==> src/rtl/dac_arb_pkg.sv <==
// Shared FSM state type, default parameters and width helpers for dac_write_arbiter.
package dac_arb_pkg;

    typedef enum logic [2:0] {
        StIdle,
        StStart,
        StWait,
        StGap,
        StLdac
    } state_t;

    localparam int unsigned DefNumReq  = 4;
    localparam int unsigned DefDataW   = 16;
    localparam int unsigned DefGapCyc  = 2;
    localparam int unsigned DefTimeout = 64;
    localparam int unsigned DefLdacCyc = 2;

    // Index width that stays legal for a single requester.
    function automatic int unsigned idx_w(input int unsigned n);
        return (n > 1) ? $clog2(n) : 1;
    endfunction

    function automatic int unsigned max3(input int unsigned a, input int unsigned b,
                                         input int unsigned c);
        int unsigned m;
        m = (a > b) ? a : b;
        return (m > c) ? m : c;
    endfunction

endpackage

==> src/rtl/rr_arbiter.sv <==
// Combinational round-robin picker: first set request at or after ptr_i, wrapping.
module rr_arbiter
    import dac_arb_pkg::*;
#(
    parameter int unsigned NUM_REQ = DefNumReq,
    parameter int unsigned IDX_W   = idx_w(NUM_REQ)
) (
    input  logic [NUM_REQ-1:0] req_i,
    input  logic [IDX_W-1:0]   ptr_i,
    output logic [NUM_REQ-1:0] gnt_o,
    output logic [IDX_W-1:0]   idx_o,
    output logic               any_o
);

    always_comb begin
        logic             found;
        logic [IDX_W-1:0] cand;
        gnt_o = '0;
        idx_o = '0;
        found = 1'b0;
        cand  = '0;
        for (int unsigned k = 0; k < NUM_REQ; k++) begin
            cand = IDX_W'((32'(ptr_i) + k) % NUM_REQ);
            if (!found && req_i[cand]) begin
                found       = 1'b1;
                gnt_o[cand] = 1'b1;
                idx_o       = cand;
            end
        end
    end

    assign any_o = |req_i;

endmodule

==> src/rtl/dac_write_arbiter.sv <==
// Shares one DAC SPI serializer between NUM_REQ shadow-register requesters, round-robin.
// Optional shared LDAC strobe after a drained burst is enabled by defining DAC_LDAC_EN.
module dac_write_arbiter
    import dac_arb_pkg::*;
#(
    parameter int unsigned NUM_REQ  = DefNumReq,
    parameter int unsigned DATA_W   = DefDataW,
    parameter int unsigned GAP_CYC  = DefGapCyc,
    parameter int unsigned TIMEOUT  = DefTimeout,
    parameter int unsigned LDAC_CYC = DefLdacCyc
) (
    input  logic                       clk,
    input  logic                       reset_n,
    input  logic [NUM_REQ-1:0]         wr_en,
    input  logic [NUM_REQ*DATA_W-1:0]  wr_data,
    output logic [NUM_REQ-1:0]         pending,
    output logic                       busy,
    output logic                       err_tmo,
    output logic                       tx_start,
    output logic [DATA_W-1:0]          tx_data,
    output logic [idx_w(NUM_REQ)-1:0]  tx_sel,
    input  logic                       tx_done,
    output logic                       ldac_n
);

    localparam int unsigned IDX_W   = idx_w(NUM_REQ);
    localparam int unsigned CNT_MAX = max3(TIMEOUT, GAP_CYC, LDAC_CYC);
    localparam int unsigned CNT_W   = $clog2(CNT_MAX + 1);

    state_t              state_q, state_d;
    logic [DATA_W-1:0]   shadow_q [NUM_REQ];
    logic [DATA_W-1:0]   shadow_d [NUM_REQ];
    logic [NUM_REQ-1:0]  pending_q, pending_d;
    logic [CNT_W-1:0]    cnt_q, cnt_d, cnt_inc;
    logic [IDX_W-1:0]    ptr_q, ptr_d;
    logic                err_q, err_d;
    logic                tx_start_q, tx_start_d;
    logic [DATA_W-1:0]   tx_data_q, tx_data_d;
    logic [IDX_W-1:0]    tx_sel_q, tx_sel_d;
`ifdef DAC_LDAC_EN
    logic                flush_q, flush_d;
    logic                ldac_n_q, ldac_n_d;
`endif

    logic [NUM_REQ-1:0]  gnt;
    logic [IDX_W-1:0]    win_idx;
    logic                any_pend;

    rr_arbiter #(
        .NUM_REQ (NUM_REQ),
        .IDX_W   (IDX_W)
    ) u_rr_arbiter (
        .req_i (pending_q),
        .ptr_i (ptr_q),
        .gnt_o (gnt),
        .idx_o (win_idx),
        .any_o (any_pend)
    );

    assign cnt_inc = (cnt_q == CNT_W'(CNT_MAX)) ? cnt_q : cnt_q + 1'b1;

    always_comb begin
        state_d    = state_q;
        shadow_d   = shadow_q;
        pending_d  = pending_q;
        cnt_d      = cnt_q;
        ptr_d      = ptr_q;
        err_d      = err_q;
        tx_start_d = 1'b0;
        tx_data_d  = tx_data_q;
        tx_sel_d   = tx_sel_q;
`ifdef DAC_LDAC_EN
        flush_d    = flush_q;
        ldac_n_d   = 1'b1;
`endif
        unique case (state_q)
            StIdle: begin
                if (any_pend) begin
                    tx_data_d  = shadow_q[win_idx];
                    tx_sel_d   = win_idx;
                    pending_d  = pending_q & ~gnt;
                    ptr_d      = (win_idx == IDX_W'(NUM_REQ - 1)) ? '0 : win_idx + 1'b1;
                    tx_start_d = 1'b1;
                    state_d    = StStart;
                end
            end
            StStart: begin
                cnt_d   = '0;
                state_d = StWait;
            end
            StWait: begin
                if (tx_done) begin
                    cnt_d   = '0;
                    state_d = StGap;
`ifdef DAC_LDAC_EN
                    flush_d = 1'b1;
`endif
                end else if (cnt_q == CNT_W'(TIMEOUT - 1)) begin
                    err_d   = 1'b1;
                    cnt_d   = '0;
                    state_d = StGap;
`ifdef DAC_LDAC_EN
                    flush_d = 1'b1;
`endif
                end else begin
                    cnt_d = cnt_inc;
                end
            end
            StGap: begin
                if (cnt_q == CNT_W'(GAP_CYC - 1)) begin
`ifdef DAC_LDAC_EN
                    // Only strobe LDAC once the whole burst has drained.
                    if (!any_pend && flush_q) begin
                        cnt_d    = '0;
                        ldac_n_d = 1'b0;
                        state_d  = StLdac;
                    end else begin
                        state_d = StIdle;
                    end
`else
                    state_d = StIdle;
`endif
                end else begin
                    cnt_d = cnt_inc;
                end
            end
            StLdac: begin
`ifdef DAC_LDAC_EN
                if (cnt_q == CNT_W'(LDAC_CYC - 1)) begin
                    flush_d = 1'b0;
                    state_d = StIdle;
                end else begin
                    cnt_d    = cnt_inc;
                    ldac_n_d = 1'b0;
                end
`else
                state_d = StIdle;
`endif
            end
            default: state_d = StIdle;
        endcase

        // Writes land after the grant so a same-cycle write re-arms pending with the new word.
        for (int i = 0; i < NUM_REQ; i++) begin
            if (wr_en[i]) begin
                shadow_d[i]  = wr_data[i*DATA_W +: DATA_W];
                pending_d[i] = 1'b1;
            end
        end
    end

    always_ff @(posedge clk or negedge reset_n) begin
        if (!reset_n) begin
            state_q    <= StIdle;
            shadow_q   <= '{default: '0};
            pending_q  <= '0;
            cnt_q      <= '0;
            ptr_q      <= '0;
            err_q      <= 1'b0;
            tx_start_q <= 1'b0;
            tx_data_q  <= '0;
            tx_sel_q   <= '0;
`ifdef DAC_LDAC_EN
            flush_q    <= 1'b0;
            ldac_n_q   <= 1'b1;
`endif
        end else begin
            state_q    <= state_d;
            shadow_q   <= shadow_d;
            pending_q  <= pending_d;
            cnt_q      <= cnt_d;
            ptr_q      <= ptr_d;
            err_q      <= err_d;
            tx_start_q <= tx_start_d;
            tx_data_q  <= tx_data_d;
            tx_sel_q   <= tx_sel_d;
`ifdef DAC_LDAC_EN
            flush_q    <= flush_d;
            ldac_n_q   <= ldac_n_d;
`endif
        end
    end

    assign pending  = pending_q;
    assign busy     = (state_q != StIdle);
    assign err_tmo  = err_q;
    assign tx_start = tx_start_q;
    assign tx_data  = tx_data_q;
    assign tx_sel   = tx_sel_q;
`ifdef DAC_LDAC_EN
    assign ldac_n   = ldac_n_q;
`else
    assign ldac_n   = 1'b1;
`endif

endmodule

==> config.mk <==
export PLATFORM = asap7
export DESIGN_NAME = dac_write_arbiter
export DESIGN_NICKNAME = d
export VERILOG_FILES = /design/src/rtl/dac_arb_pkg.sv /design/src/rtl/rr_arbiter.sv /design/src/rtl/dac_write_arbiter.sv
export SDC_FILE = /design/constraint.sdc
export NUM_CORES = 1
export LEC_CHECK = 0
export BUFFER_PORTS_ARGS = -buffer_cell BUFx2_ASAP7_75t_R
export CAP_MARGIN = 5
export CORE_MARGIN = 1
export CORE_UTILIZATION = 57
export CORNER = BC
export DETAILED_ROUTE_END_ITERATION = 8
export GPL_TIMING_DRIVEN = 0
export MAX_ROUTING_LAYER = M5
export PLACE_DENSITY_LB_ADDON = 0.2
export RECOVER_POWER = 25
export SLEW_MARGIN = 0
export SYNTH_ARGS = -nofsm -noshare
export SYNTH_HDL_FRONTEND = slang
export SYNTH_SLANG_ARGS = --single-unit
export TNS_END_PERCENT = 10
==> constraint.sdc <==
# times in ps, capacitances in fF
create_clock -name clk -period 240 [get_ports clk]
set_clock_uncertainty 10 [all_clocks]
set_input_delay 24 -clock clk [delete_from_list [all_inputs] [get_ports clk]]
set_output_delay 24 -clock clk [all_outputs]
set_load 0.5 [all_outputs]
==> impl_metrics.env, run 1 <==
export IMPL_fin_crit_sh=0.9468
export IMPL_routedWlPerCell_um=2.009
export IMPL_synth_seq_cells=99
export IMPL_synth_cell_area_um2=75.63
export IMPL_rsz0062_at_grt="no"
export IMPL_firstDrtPassIters=4
export IMPL_path_max_fanout=10
export IMPL_fin_crit_ps=227.2
export IMPL_insertion_delay_ps=50
export IMPL_clock_root_buffer="BUFx4"
export IMPL_synth_comb_area_leader="compound AO/OA/AOI/OAI gates"
export IMPL_rows=42
export IMPL_finish_utilization=0.8139
export IMPL_path_clk_slew_ps=20
export IMPL_synth_main_ff_cell="DFFASRHQNx1"
export IMPL_drt_iter0_drc=155
export IMPL_max_freq_mhz=4401
export IMPL_postCtsSetupBuffers=0
export IMPL_grt_pass1_wl_um=3032
export IMPL_dp_slack_ps=18.86
export IMPL_die_area_um2=182.7
export IMPL_synth_xor_area_frac=0.002121
export IMPL_yosysWarnings=1
export IMPL_post_route_drc_count=0
export IMPL_hold_class="in2reg"
export IMPL_switching_share=0.3745
export IMPL_powerDensity_mw_per_mm2=21320
export IMPL_diodes=0
export IMPL_hold_viol=0
export IMPL_htreeDepth=3
export IMPL_arrival_ps=253
export IMPL_layout_common_cells="BUFx2 (324), TIEHIx1 (100), DFFASRHQNx1 (99), AO21x1 (97), NOR2x1 (70)"
export IMPL_p_seq_frac=0.344
export IMPL_ant_nets=0
export IMPL_synthDistinctLibCells=34
export IMPL_pwr_share_comb=0.495
export IMPL_drive_above_1_share=0.4408
export IMPL_final_area_um2=105.7
export IMPL_gp_congestion=0.6034
export IMPL_critPathMaxStageDelay_ps=57
export IMPL_worstPathRequired_ps=266
export IMPL_synth_compound_area_frac=0.2339
export IMPL_layout_area_overhead_vs_synth_pct=39.72
export IMPL_placed_area_um2=89.83
export IMPL_synth_area_leaders="DFFASRHQNx1 (50%), AO21x1 (11%), NOR2x1 (8.1%)"
export IMPL_ioPinCount=97
export IMPL_worst_slew_margin_rel=0.5259
export IMPL_synthAdderAreaFrac=0
export IMPL_critPathKind="reg2reg"
export IMPL_grt_usage=0.1722
export IMPL_tritoncts_num_buffers=9
export IMPL_power_net_switching_uw=843.6
export IMPL_synth_cells=502
export IMPL_routed_wl_um=2001
export IMPL_dp_hpwl_um=1229
export IMPL_fp_dieH_um=13.52
export IMPL_yosysSeqAreaShare=0.4962
export IMPL_intPower_mw=1.409
export IMPL_outcome="finished clean"
export IMPL_via_per_inst=6.729
export IMPL_nNetsFinal=979
export IMPL_core_um2=129.8
export IMPL_wl_m3_um=1098
export IMPL_worstMarginPinSlew_ps=151.7
export IMPL_grt_overflow=0
export IMPL_wl_m4_um=204
export IMPL_post_synth_cell_area_avg_um2=0.1506
export IMPL_p_leak_nw=49.98
export IMPL_cp_end_kind="register"
export IMPL_highest_layer="M5"
export IMPL_fin_setup_tns_ps=0
export IMPL_crit_path_start_kind="register"
export IMPL_crit_slowest_cell="DFFASRHQNx1"
export IMPL_setup_ws_ps=12.77
export IMPL_setup_viol=0
export IMPL_grt_max_degree=44
export IMPL_wl_m2_um=609
export IMPL_power_frac_clock=0.160
export IMPL_cts_tree="done"
export IMPL_cts_sink_count=99
export IMPL_numPortBuffers=93
export IMPL_final_common_cell="BUFx2"
export IMPL_route_vias_total=6702
export IMPL_initial_utilization=0.5825
export IMPL_synth_simple_area_share=0.1976
export IMPL_async_reset_ff_frac=1.000
export IMPL_cap_violations=0
export IMPL_grt_pass1_vias=6265
export IMPL_netlist_area_leader_share=0.4962
export IMPL_cts_buffer_depth=2
export IMPL_total_power_mw=2.252
export IMPL_drv_slew=0
export IMPL_fp_dieW_um=13.52
export IMPL_vdd_ir_drop_worst_uv=7774
export IMPL_yosysTopAreaCell="DFFASRHQNx1"
export IMPL_worstPathCellList="INVx1 -> AOI211x1 -> OR3x2 -> BUFx3 -> AOI21x1 -> AO211x2"
==> cells by family after synthesis <==
group | after synthesis
AOI/OAI and AO/OA | 157
xor gates and xnor gates | 1
buffers and inverters | 83
DFF | 99
other | 1
and+or+nand+nor | 161
==> critical path: cells and delay by family, from the launching register on <==
family          cells  cell delay, ps
simple gates        1              35
buf+inv             2              57
compound gates      3              51
flops               1              57
==> through the flow <==
| step | std cells | hold WS [ps] |
|---|---|---|
| after global placement | 778 | 27.22 |
| after floorplan | 601 | -2.904 |
| after CTS | 957 | -25.06 |
| final | 996 | 2.960 |
| after detailed placement | 780 | 22.50 |
| after global routing | 996 | 1.495 |
==> cells in the mapped netlist (all sizes together) (2+ instances only) <==
library cell	instances
AO221	8
AO31	2
AND2	23
AO211	5
AND4	35
DFFASRHQN	99
AO21	98
OA21	8
OR3	9
AOI211	6
AND5	2
BUF	38
AO22	4
OAI21	6
OR4	2
OR2	4
AOI21	7
AOI221	10
INV	45
NOR2	70
OA211	3
NAND2	7
AND3	9
==> path summary, 6_finish.rpt <==
kind | start | to | slack, ps | cells after the start
min in group asynchronous | reset_n | shadow_q[44] | 6 | 4
max in group asynchronous | reset_n | shadow_q[5] | 157 | 4
worst max-delay path | ptr_q[0] | tx_data[8] | 13 | 6
worst min register to register | err_tmo | err_tmo | 27 | 1
worst min-delay path | tx_done | err_tmo | 3 | 5
worst max register to register | ptr_q[0] | tx_data[8] | 13 | 6
==> power groups by stage <==
stage	sequential (mW)	clock [mW]	combinational (mW)
after floorplan	0.773	0	0.815
after global placement	0.787	0	0.994
after detailed placement	0.787	0	1.01
after CTS	0.772	0.358	1.08
after global routing	0.781	0.379	1.16
final	0.776	0.361	1.12
==> area by class of cell <==
class,instances,area (µm²)
sequential,99,37.53
multi-input combinational,319,32.79
fill,543,24.16
timing repair buffer,296,21.58
tie,100,4.374
buffer,38,3.208
tap,84,2.449
inverter,45,2.056
clock buffer,14,1.589
clock inverter,1,0.08748
==> per-layer routing <==
metal | global-route usage | vias up
M2 | 0.2668 | 3595
M7 | - | -
M6 | - | 0
M1 | - | 2447
M4 | 0.02937 | 93
M5 | 0.05263 | 0
M3 | 0.2934 | 567
==> sequential cells by signal, summed over array words and instances, names as in the netlist <==
| register | cells |
|---|---|
| cnt_q | 7 |
| err_tmo | 1 |
| pending | 4 |
| ptr_q | 2 |
| shadow_q | 64 |
| state_q | 2 |
| tx_data | 16 |
| tx_sel | 2 |
| tx_start | 1 |
==> repair_timing <==
action | CTS | global route
gates resized for setup | 0 | 0
endpoints found under the hold margin | 82 | 18
hold buffers | 162 | 39
Note: power is estimated with default switching activity, not from simulation.
==> run 2: changes to the inputs <==
Settings changed: CELL_PAD_IN_SITES_DETAIL_PLACEMENT from default to 0, CELL_PAD_IN_SITES_GLOBAL_PLACEMENT from default to 1, CORE_MARGIN 1 to default, CORE_UTILIZATION 57 to 46.
==> run 2 against run 1 <==
- largest cell class unchanged
- final cell count up 1.2%
- core utilization decreased by 16 points
- global-route usage fell by 3.9 points
- sequential share of layout area shrank 0.20 points
- largest power group unchanged
- power shrank 0.32%
- cell area rose by 0.57%
==> impl_metrics.env, run 2 (same netlist as run 1, synthesis figures left out) <==
export IMPL_wl_m4_um=150
export IMPL_crit_path_start_kind="register"
export IMPL_cts_tree="done"
export IMPL_fp_dieW_um=14.82
export IMPL_grt_max_degree=44
export IMPL_worstPathRequired_ps=268
export IMPL_drv_slew=0
export IMPL_path_max_fanout=10
export IMPL_ioPinCount=97
export IMPL_ctsResizeCount=0
export IMPL_path_clk_slew_ps=24
export IMPL_routedWlPerCell_um=1.816
export IMPL_worstPathCellList="BUFx3 -> OAI21x1 -> AO21x1 -> AO22x1 -> AND2x4 -> BUFx6f -> AO211x2"
export IMPL_post_route_drc_count=0
export IMPL_critPathMaxStageDelay_ps=55
export IMPL_htreeDepth=3
export IMPL_arrival_ps=256
export IMPL_core_um2=161.7
export IMPL_worst_slew_margin_rel=0.5168
export IMPL_initial_utilization=0.4676
export IMPL_grt_usage=0.1331
export IMPL_fillers=872
export IMPL_hp_start="tx_done"
export IMPL_path_delay_family="compound AO/OA/AOI/OAI gates"
export IMPL_firstDrtPassIters=4
export IMPL_drive_above_1_share=0.4420
export IMPL_crit_slowest_cell="DFFASRHQNx1"
export IMPL_top_register="shadow_q"
export IMPL_dp_hpwl_um=1297
export IMPL_cts_sink_count=99
export IMPL_rsz0062_at_grt="no"
export IMPL_p_leak_nw=50.06
export IMPL_fin_crit_sh=0.9490
export IMPL_tritoncts_num_buffers=9
export IMPL_powerDensity_mw_per_mm2=21130
export IMPL_cts_buffer_depth=2
export IMPL_max_freq_mhz=4391
export IMPL_final_cells=1008
export IMPL_setup_viol=0
export IMPL_insertion_delay_ps=51
export IMPL_critPathKind="reg2reg"
export IMPL_worstMarginPinSlew_ps=154.6
export IMPL_largest_reg_flops=64
export IMPL_fp_dieH_um=14.82
export IMPL_vdd_ir_drop_worst_uv=6067
export IMPL_dpl_cell_count=790
export IMPL_clock_root_buffer="BUFx4"
export IMPL_wl_m3_um=944
export IMPL_rows=47
export IMPL_grt_overflow=0
export IMPL_routed_wl_um=1831
export IMPL_placed_area_um2=90.12
export IMPL_final_common_cell="BUFx2"
export IMPL_route_vias_total=6440
export IMPL_drt_iter0_drc=226
export IMPL_fin_crit_ps=227.8
export IMPL_postCtsSetupBuffers=0
export IMPL_layout_common_cells="BUFx2 (323), TIEHIx1 (100), DFFASRHQNx1 (99), AO21x1 (97), NOR2x1 (70)"
export IMPL_fin_setup_tns_ps=0
export IMPL_outcome="finished clean"
export IMPL_nNetsFinal=980
export IMPL_layout_area_overhead_vs_synth_pct=40.51
export IMPL_cp_end_kind="register"
export IMPL_hold_viol=0
export IMPL_die_area_um2=219.7
export IMPL_grt_pass1_vias=6178
export IMPL_ant_nets=0
export IMPL_r2r_start="ptr_q[1]"
export IMPL_cap_violations=0
export IMPL_diodes=0
export IMPL_final_seq_area_um2=37.53
export IMPL_via_per_inst=6.389
export IMPL_final_area_um2=106.3
export IMPL_critPathBufInv=2
export IMPL_timing_reg2reg_setup_slack_ps=12
export IMPL_hold_class="in2reg"
export IMPL_multiInputGateArea_um2=32.79
export IMPL_cp_startpoint="ptr_q[1]"
export IMPL_numPortBuffers=93
export IMPL_gp_congestion=0.6412
export IMPL_wl_m2_um=671
export IMPL_grt_pass1_wl_um=2959
==> run 2: path summary, 6_finish.rpt <==
check / endpoint / depth (start not counted)
max: tx_data[10] / 7
min: err_tmo / 5
max reg2reg: tx_data[10] / 7
min reg2reg: err_tmo / 1
max in group asynchronous: shadow_q[49] / 5
min in group asynchronous: cnt_q[0] / 5
==> run 2: report_power, final <==
| group | total, mW | internal (mW) | switching (mW) |
|---|---|---|---|
| combinational | 1.11 | 0.569 | 0.536 |
| clock | 0.368 | 0.137 | 0.232 |
| sequential | 0.772 | 0.680 | 0.0914 |
==> run 2: layout make-up <==
| type | instances | share of cell area |
|---|---|---|
| clock buffer | 10 | 0.01084 |
| tie | 100 | 0.04116 |
| tap | 94 | 0.02580 |
| multi-input combinational | 319 | 0.3086 |
| buffer | 38 | 0.03019 |
| clock inverter | 6 | 0.007135 |
| sequential | 99 | 0.3532 |
| inverter | 45 | 0.01935 |
| timing repair buffer | 297 | 0.2038 |
==> run 2: layer usage <==
layer	part of all wire	GRT usage
M7	0	-
M6	0	-
M5	0.035	0.03247
M4	0.082	0.02292
M3	0.52	0.2168
M2	0.37	0.2260
==> run 2: tightest hold or removal path: stages <==
cell	delay, ps
BUFx2	10
BUFx2	14
BUFx2	13
OR3x1	10
NAND2x1	5
==> run 2: what timing repair did <==
item | CTS | global route
hold buffers | 162 | 40
setup endpoints to repair | 0 | 0
endpoints found under the hold margin | 90 | 43
==> run 2: per-stage QoR <==
step / setup WS [ps] / total power, mW / hold WS (ps) / util
after floorplan: 31.61 / 1.587 / -2.904 / -
after global placement: 19.17 / 1.791 / 27.22 / 0.5533
after detailed placement: 18.46 / 1.803 / 27.33 / 0.5572
after CTS: 14.19 / 2.229 / -26.60 / 0.6421
after global routing: 3.714 / 2.326 / 1.559 / 0.6571
final: 12.25 / 2.245 / 1.636 / 0.6571
==> run 3: changes to the inputs <==
Settings changed: HOLD_SLACK_MARGIN from default to 6.0.
Clock period 240 ps to 210 ps, I/O delays scaled along.
==> run 3 against run 2 <==
- the run now ends with setup timing unresolved
- non-clock buffer count grew 65
- wire length grew 8.0%
- power grew 19%
- via count grew 6.2%
- sequential share of layout area shrank 1.7 points
- sequential cell count is the same
- register-to-register slack lost 20 ps
- combinational power grew 23%
- critical endpoint is now tx_data[15]
==> impl_metrics.env, run 3 (same netlist as run 1, synthesis figures left out) <==
export IMPL_hold_class="in2reg"
export IMPL_gp_congestion=0.6412
export IMPL_crit_path_start_kind="register"
export IMPL_hold_viol=0
export IMPL_worstMarginPinSlew_ps=155.5
export IMPL_switching_share=0.3794
export IMPL_final_area_um2=111.6
export IMPL_diodes=0
export IMPL_ant_nets=0
export IMPL_wl_m2_um=703
export IMPL_largest_reg_flops=64
export IMPL_grt_pass1_wl_um=3009
export IMPL_initial_utilization=0.4676
export IMPL_p_seq_frac=0.329
export IMPL_insertion_delay_ps=52
export IMPL_htreeDepth=3
export IMPL_fin_setup_tns_ps=-85.80
export IMPL_intPower_mw=1.660
export IMPL_worstPathRequired_ps=236
export IMPL_r2r_start="pending[0]"
export IMPL_p_leak_nw=53.79
export IMPL_max_freq_mhz=4602
export IMPL_routed_wl_um=1978
export IMPL_violations="setup timing"
export IMPL_tritoncts_num_buffers=9
export IMPL_cap_violations=0
export IMPL_placed_area_um2=90.12
export IMPL_worst_slew_margin_rel=0.5140
export IMPL_setup_ws_ps=-7.301
export IMPL_holdPathStages=5
export IMPL_outcome="finished, violations left"
export IMPL_routedWlPerCell_um=1.843
export IMPL_die_area_um2=219.7
export IMPL_grt_usage=0.1354
export IMPL_ioPinCount=97
export IMPL_drv_slew=0
export IMPL_cts_tree="done"
export IMPL_wl_m4_um=166
export IMPL_powerDensity_mw_per_mm2=23980
export IMPL_wl_m3_um=1036
export IMPL_layout_area_overhead_vs_synth_pct=47.56
export IMPL_drive_above_1_share=0.4831
export IMPL_pwr_share_comb=0.513
export IMPL_rows=47
export IMPL_fin_crit_ps=217.3
export IMPL_r2r_cells=7
export IMPL_drt_iter0_drc=213
export IMPL_dp_hpwl_um=1297
export IMPL_final_common_cell="BUFx2"
export IMPL_cts_buffer_depth=2
export IMPL_fp_dieW_um=14.82
export IMPL_r2r_end="tx_data[15]"
export IMPL_grt_max_degree=44
export IMPL_critPathKind="reg2reg"
export IMPL_core_um2=161.7
export IMPL_layout_common_cells="BUFx2 (378), TIEHIx1 (100), DFFASRHQNx1 (99), AO21x1 (97), NOR2x1 (69)"
export IMPL_route_vias_total=6838
export IMPL_setup_viol=16
export IMPL_fin_crit_sh=1.035
export IMPL_final_cells=1073
export IMPL_vdd_ir_drop_worst_uv=7491
export IMPL_dp_slack_ps=-11.54
export IMPL_highest_layer="M5"
export IMPL_grt_overflow=0
export IMPL_rsz0062_at_grt="yes"
export IMPL_dpl_cell_count=790
export IMPL_path_max_fanout=10
export IMPL_clock_root_buffer="BUFx4"
export IMPL_hp_start="wr_data[35]"
export IMPL_fp_dieH_um=14.82
export IMPL_fillers=854
export IMPL_power_frac_clock=0.158
export IMPL_grt_pass1_vias=6236
export IMPL_nNetsFinal=1045
export IMPL_via_per_inst=6.373
export IMPL_path_clk_slew_ps=25
export IMPL_timing_reg2reg_setup_slack_ps=-7
export IMPL_cp_end_kind="register"
export IMPL_arrival_ps=243
export IMPL_cts_sink_count=99
export IMPL_power_net_switching_mw=1.015
export IMPL_firstDrtPassIters=4
export IMPL_min_to="shadow_q[19]"
export IMPL_numPortBuffers=93
export IMPL_top_register="shadow_q"
export IMPL_post_route_drc_count=0
-- run 3: cell count changes in the layout (fill, tap and decap cells not counted), sizes merged --
| cell | delta |
|---|---|
| BUF | +65 |
-- run 3: how the worst max path moves through the flow --
stage	start	end	slack (ps)
after floorplan	ptr_q[1]	tx_data[10]	2
after global placement	ptr_q[0]	tx_data[8]	-11
after detailed placement	ptr_q[0]	tx_data[7]	-12
after CTS	pending[2]	tx_data[8]	-4
after global routing	ptr_q[1]	tx_data[12]	-12
final	pending[0]	tx_data[15]	-7
-- run 3: cell type report --
type                    instances  area (µm²)  area share
flip-flops and latches         99       37.53      0.3363
multi-input cells             319       32.86      0.2945
repair buffers                362       26.59      0.2383
tie cells                     100       4.374     0.03920
plain buffers                  38       3.499     0.03136
well taps                      94       2.741     0.02456
inverters                      45       2.085     0.01868
clock buffers                  10       1.152     0.01032
clock inverters                 6      0.7582    0.006794
-- run 3: worst max-delay path, stage by stage (launching register included) --
cell	delay [ps]
DFFASRHQNx1	52
BUFx6f	20
AND2x4	16
AOI211x1	9
OR3x2	37
BUFx6f	21
AO21x1	19
AOI221x1	12
-- run 3: what timing repair did --
action | in CTS | in global routing
hold buffers | 165 | 94
endpoints found under the hold margin | 93 | 85
resized for setup | 17 | 0
pin swaps | 6 | 2
setup buffers | 7 | 0
cloned | 1 | 0
endpoints found under the setup margin | 19 | 22
-- run 3: power groups by stage --
stage,registers [mW],logic [mW],clock network (mW)
CTS,0.880,1.33,0.421
finish,0.880,1.37,0.423
global placement,0.901,1.15,0
detailed placement,0.900,1.16,0
floorplan,0.883,0.931,0
global route,0.890,1.43,0.441
-- run 3: routing by layer --
metal  vias up  global-route usage
M5           0             0.03192
M7           -                   -
M1        2580                   -
M6           0                   -
M4          69             0.02115
M3         430              0.2201
M2        3759              0.2333
-- run 3: per-stage QoR --
step	utilization	power (mW)	hold slack, ps
finish	0.6900	2.676	6.772
global route	0.6900	2.766	5.626
CTS	0.6507	2.626	-29.60
detailed placement	0.5572	2.061	24.97
global placement	0.5533	2.047	24.83
floorplan	-	1.814	-5.904
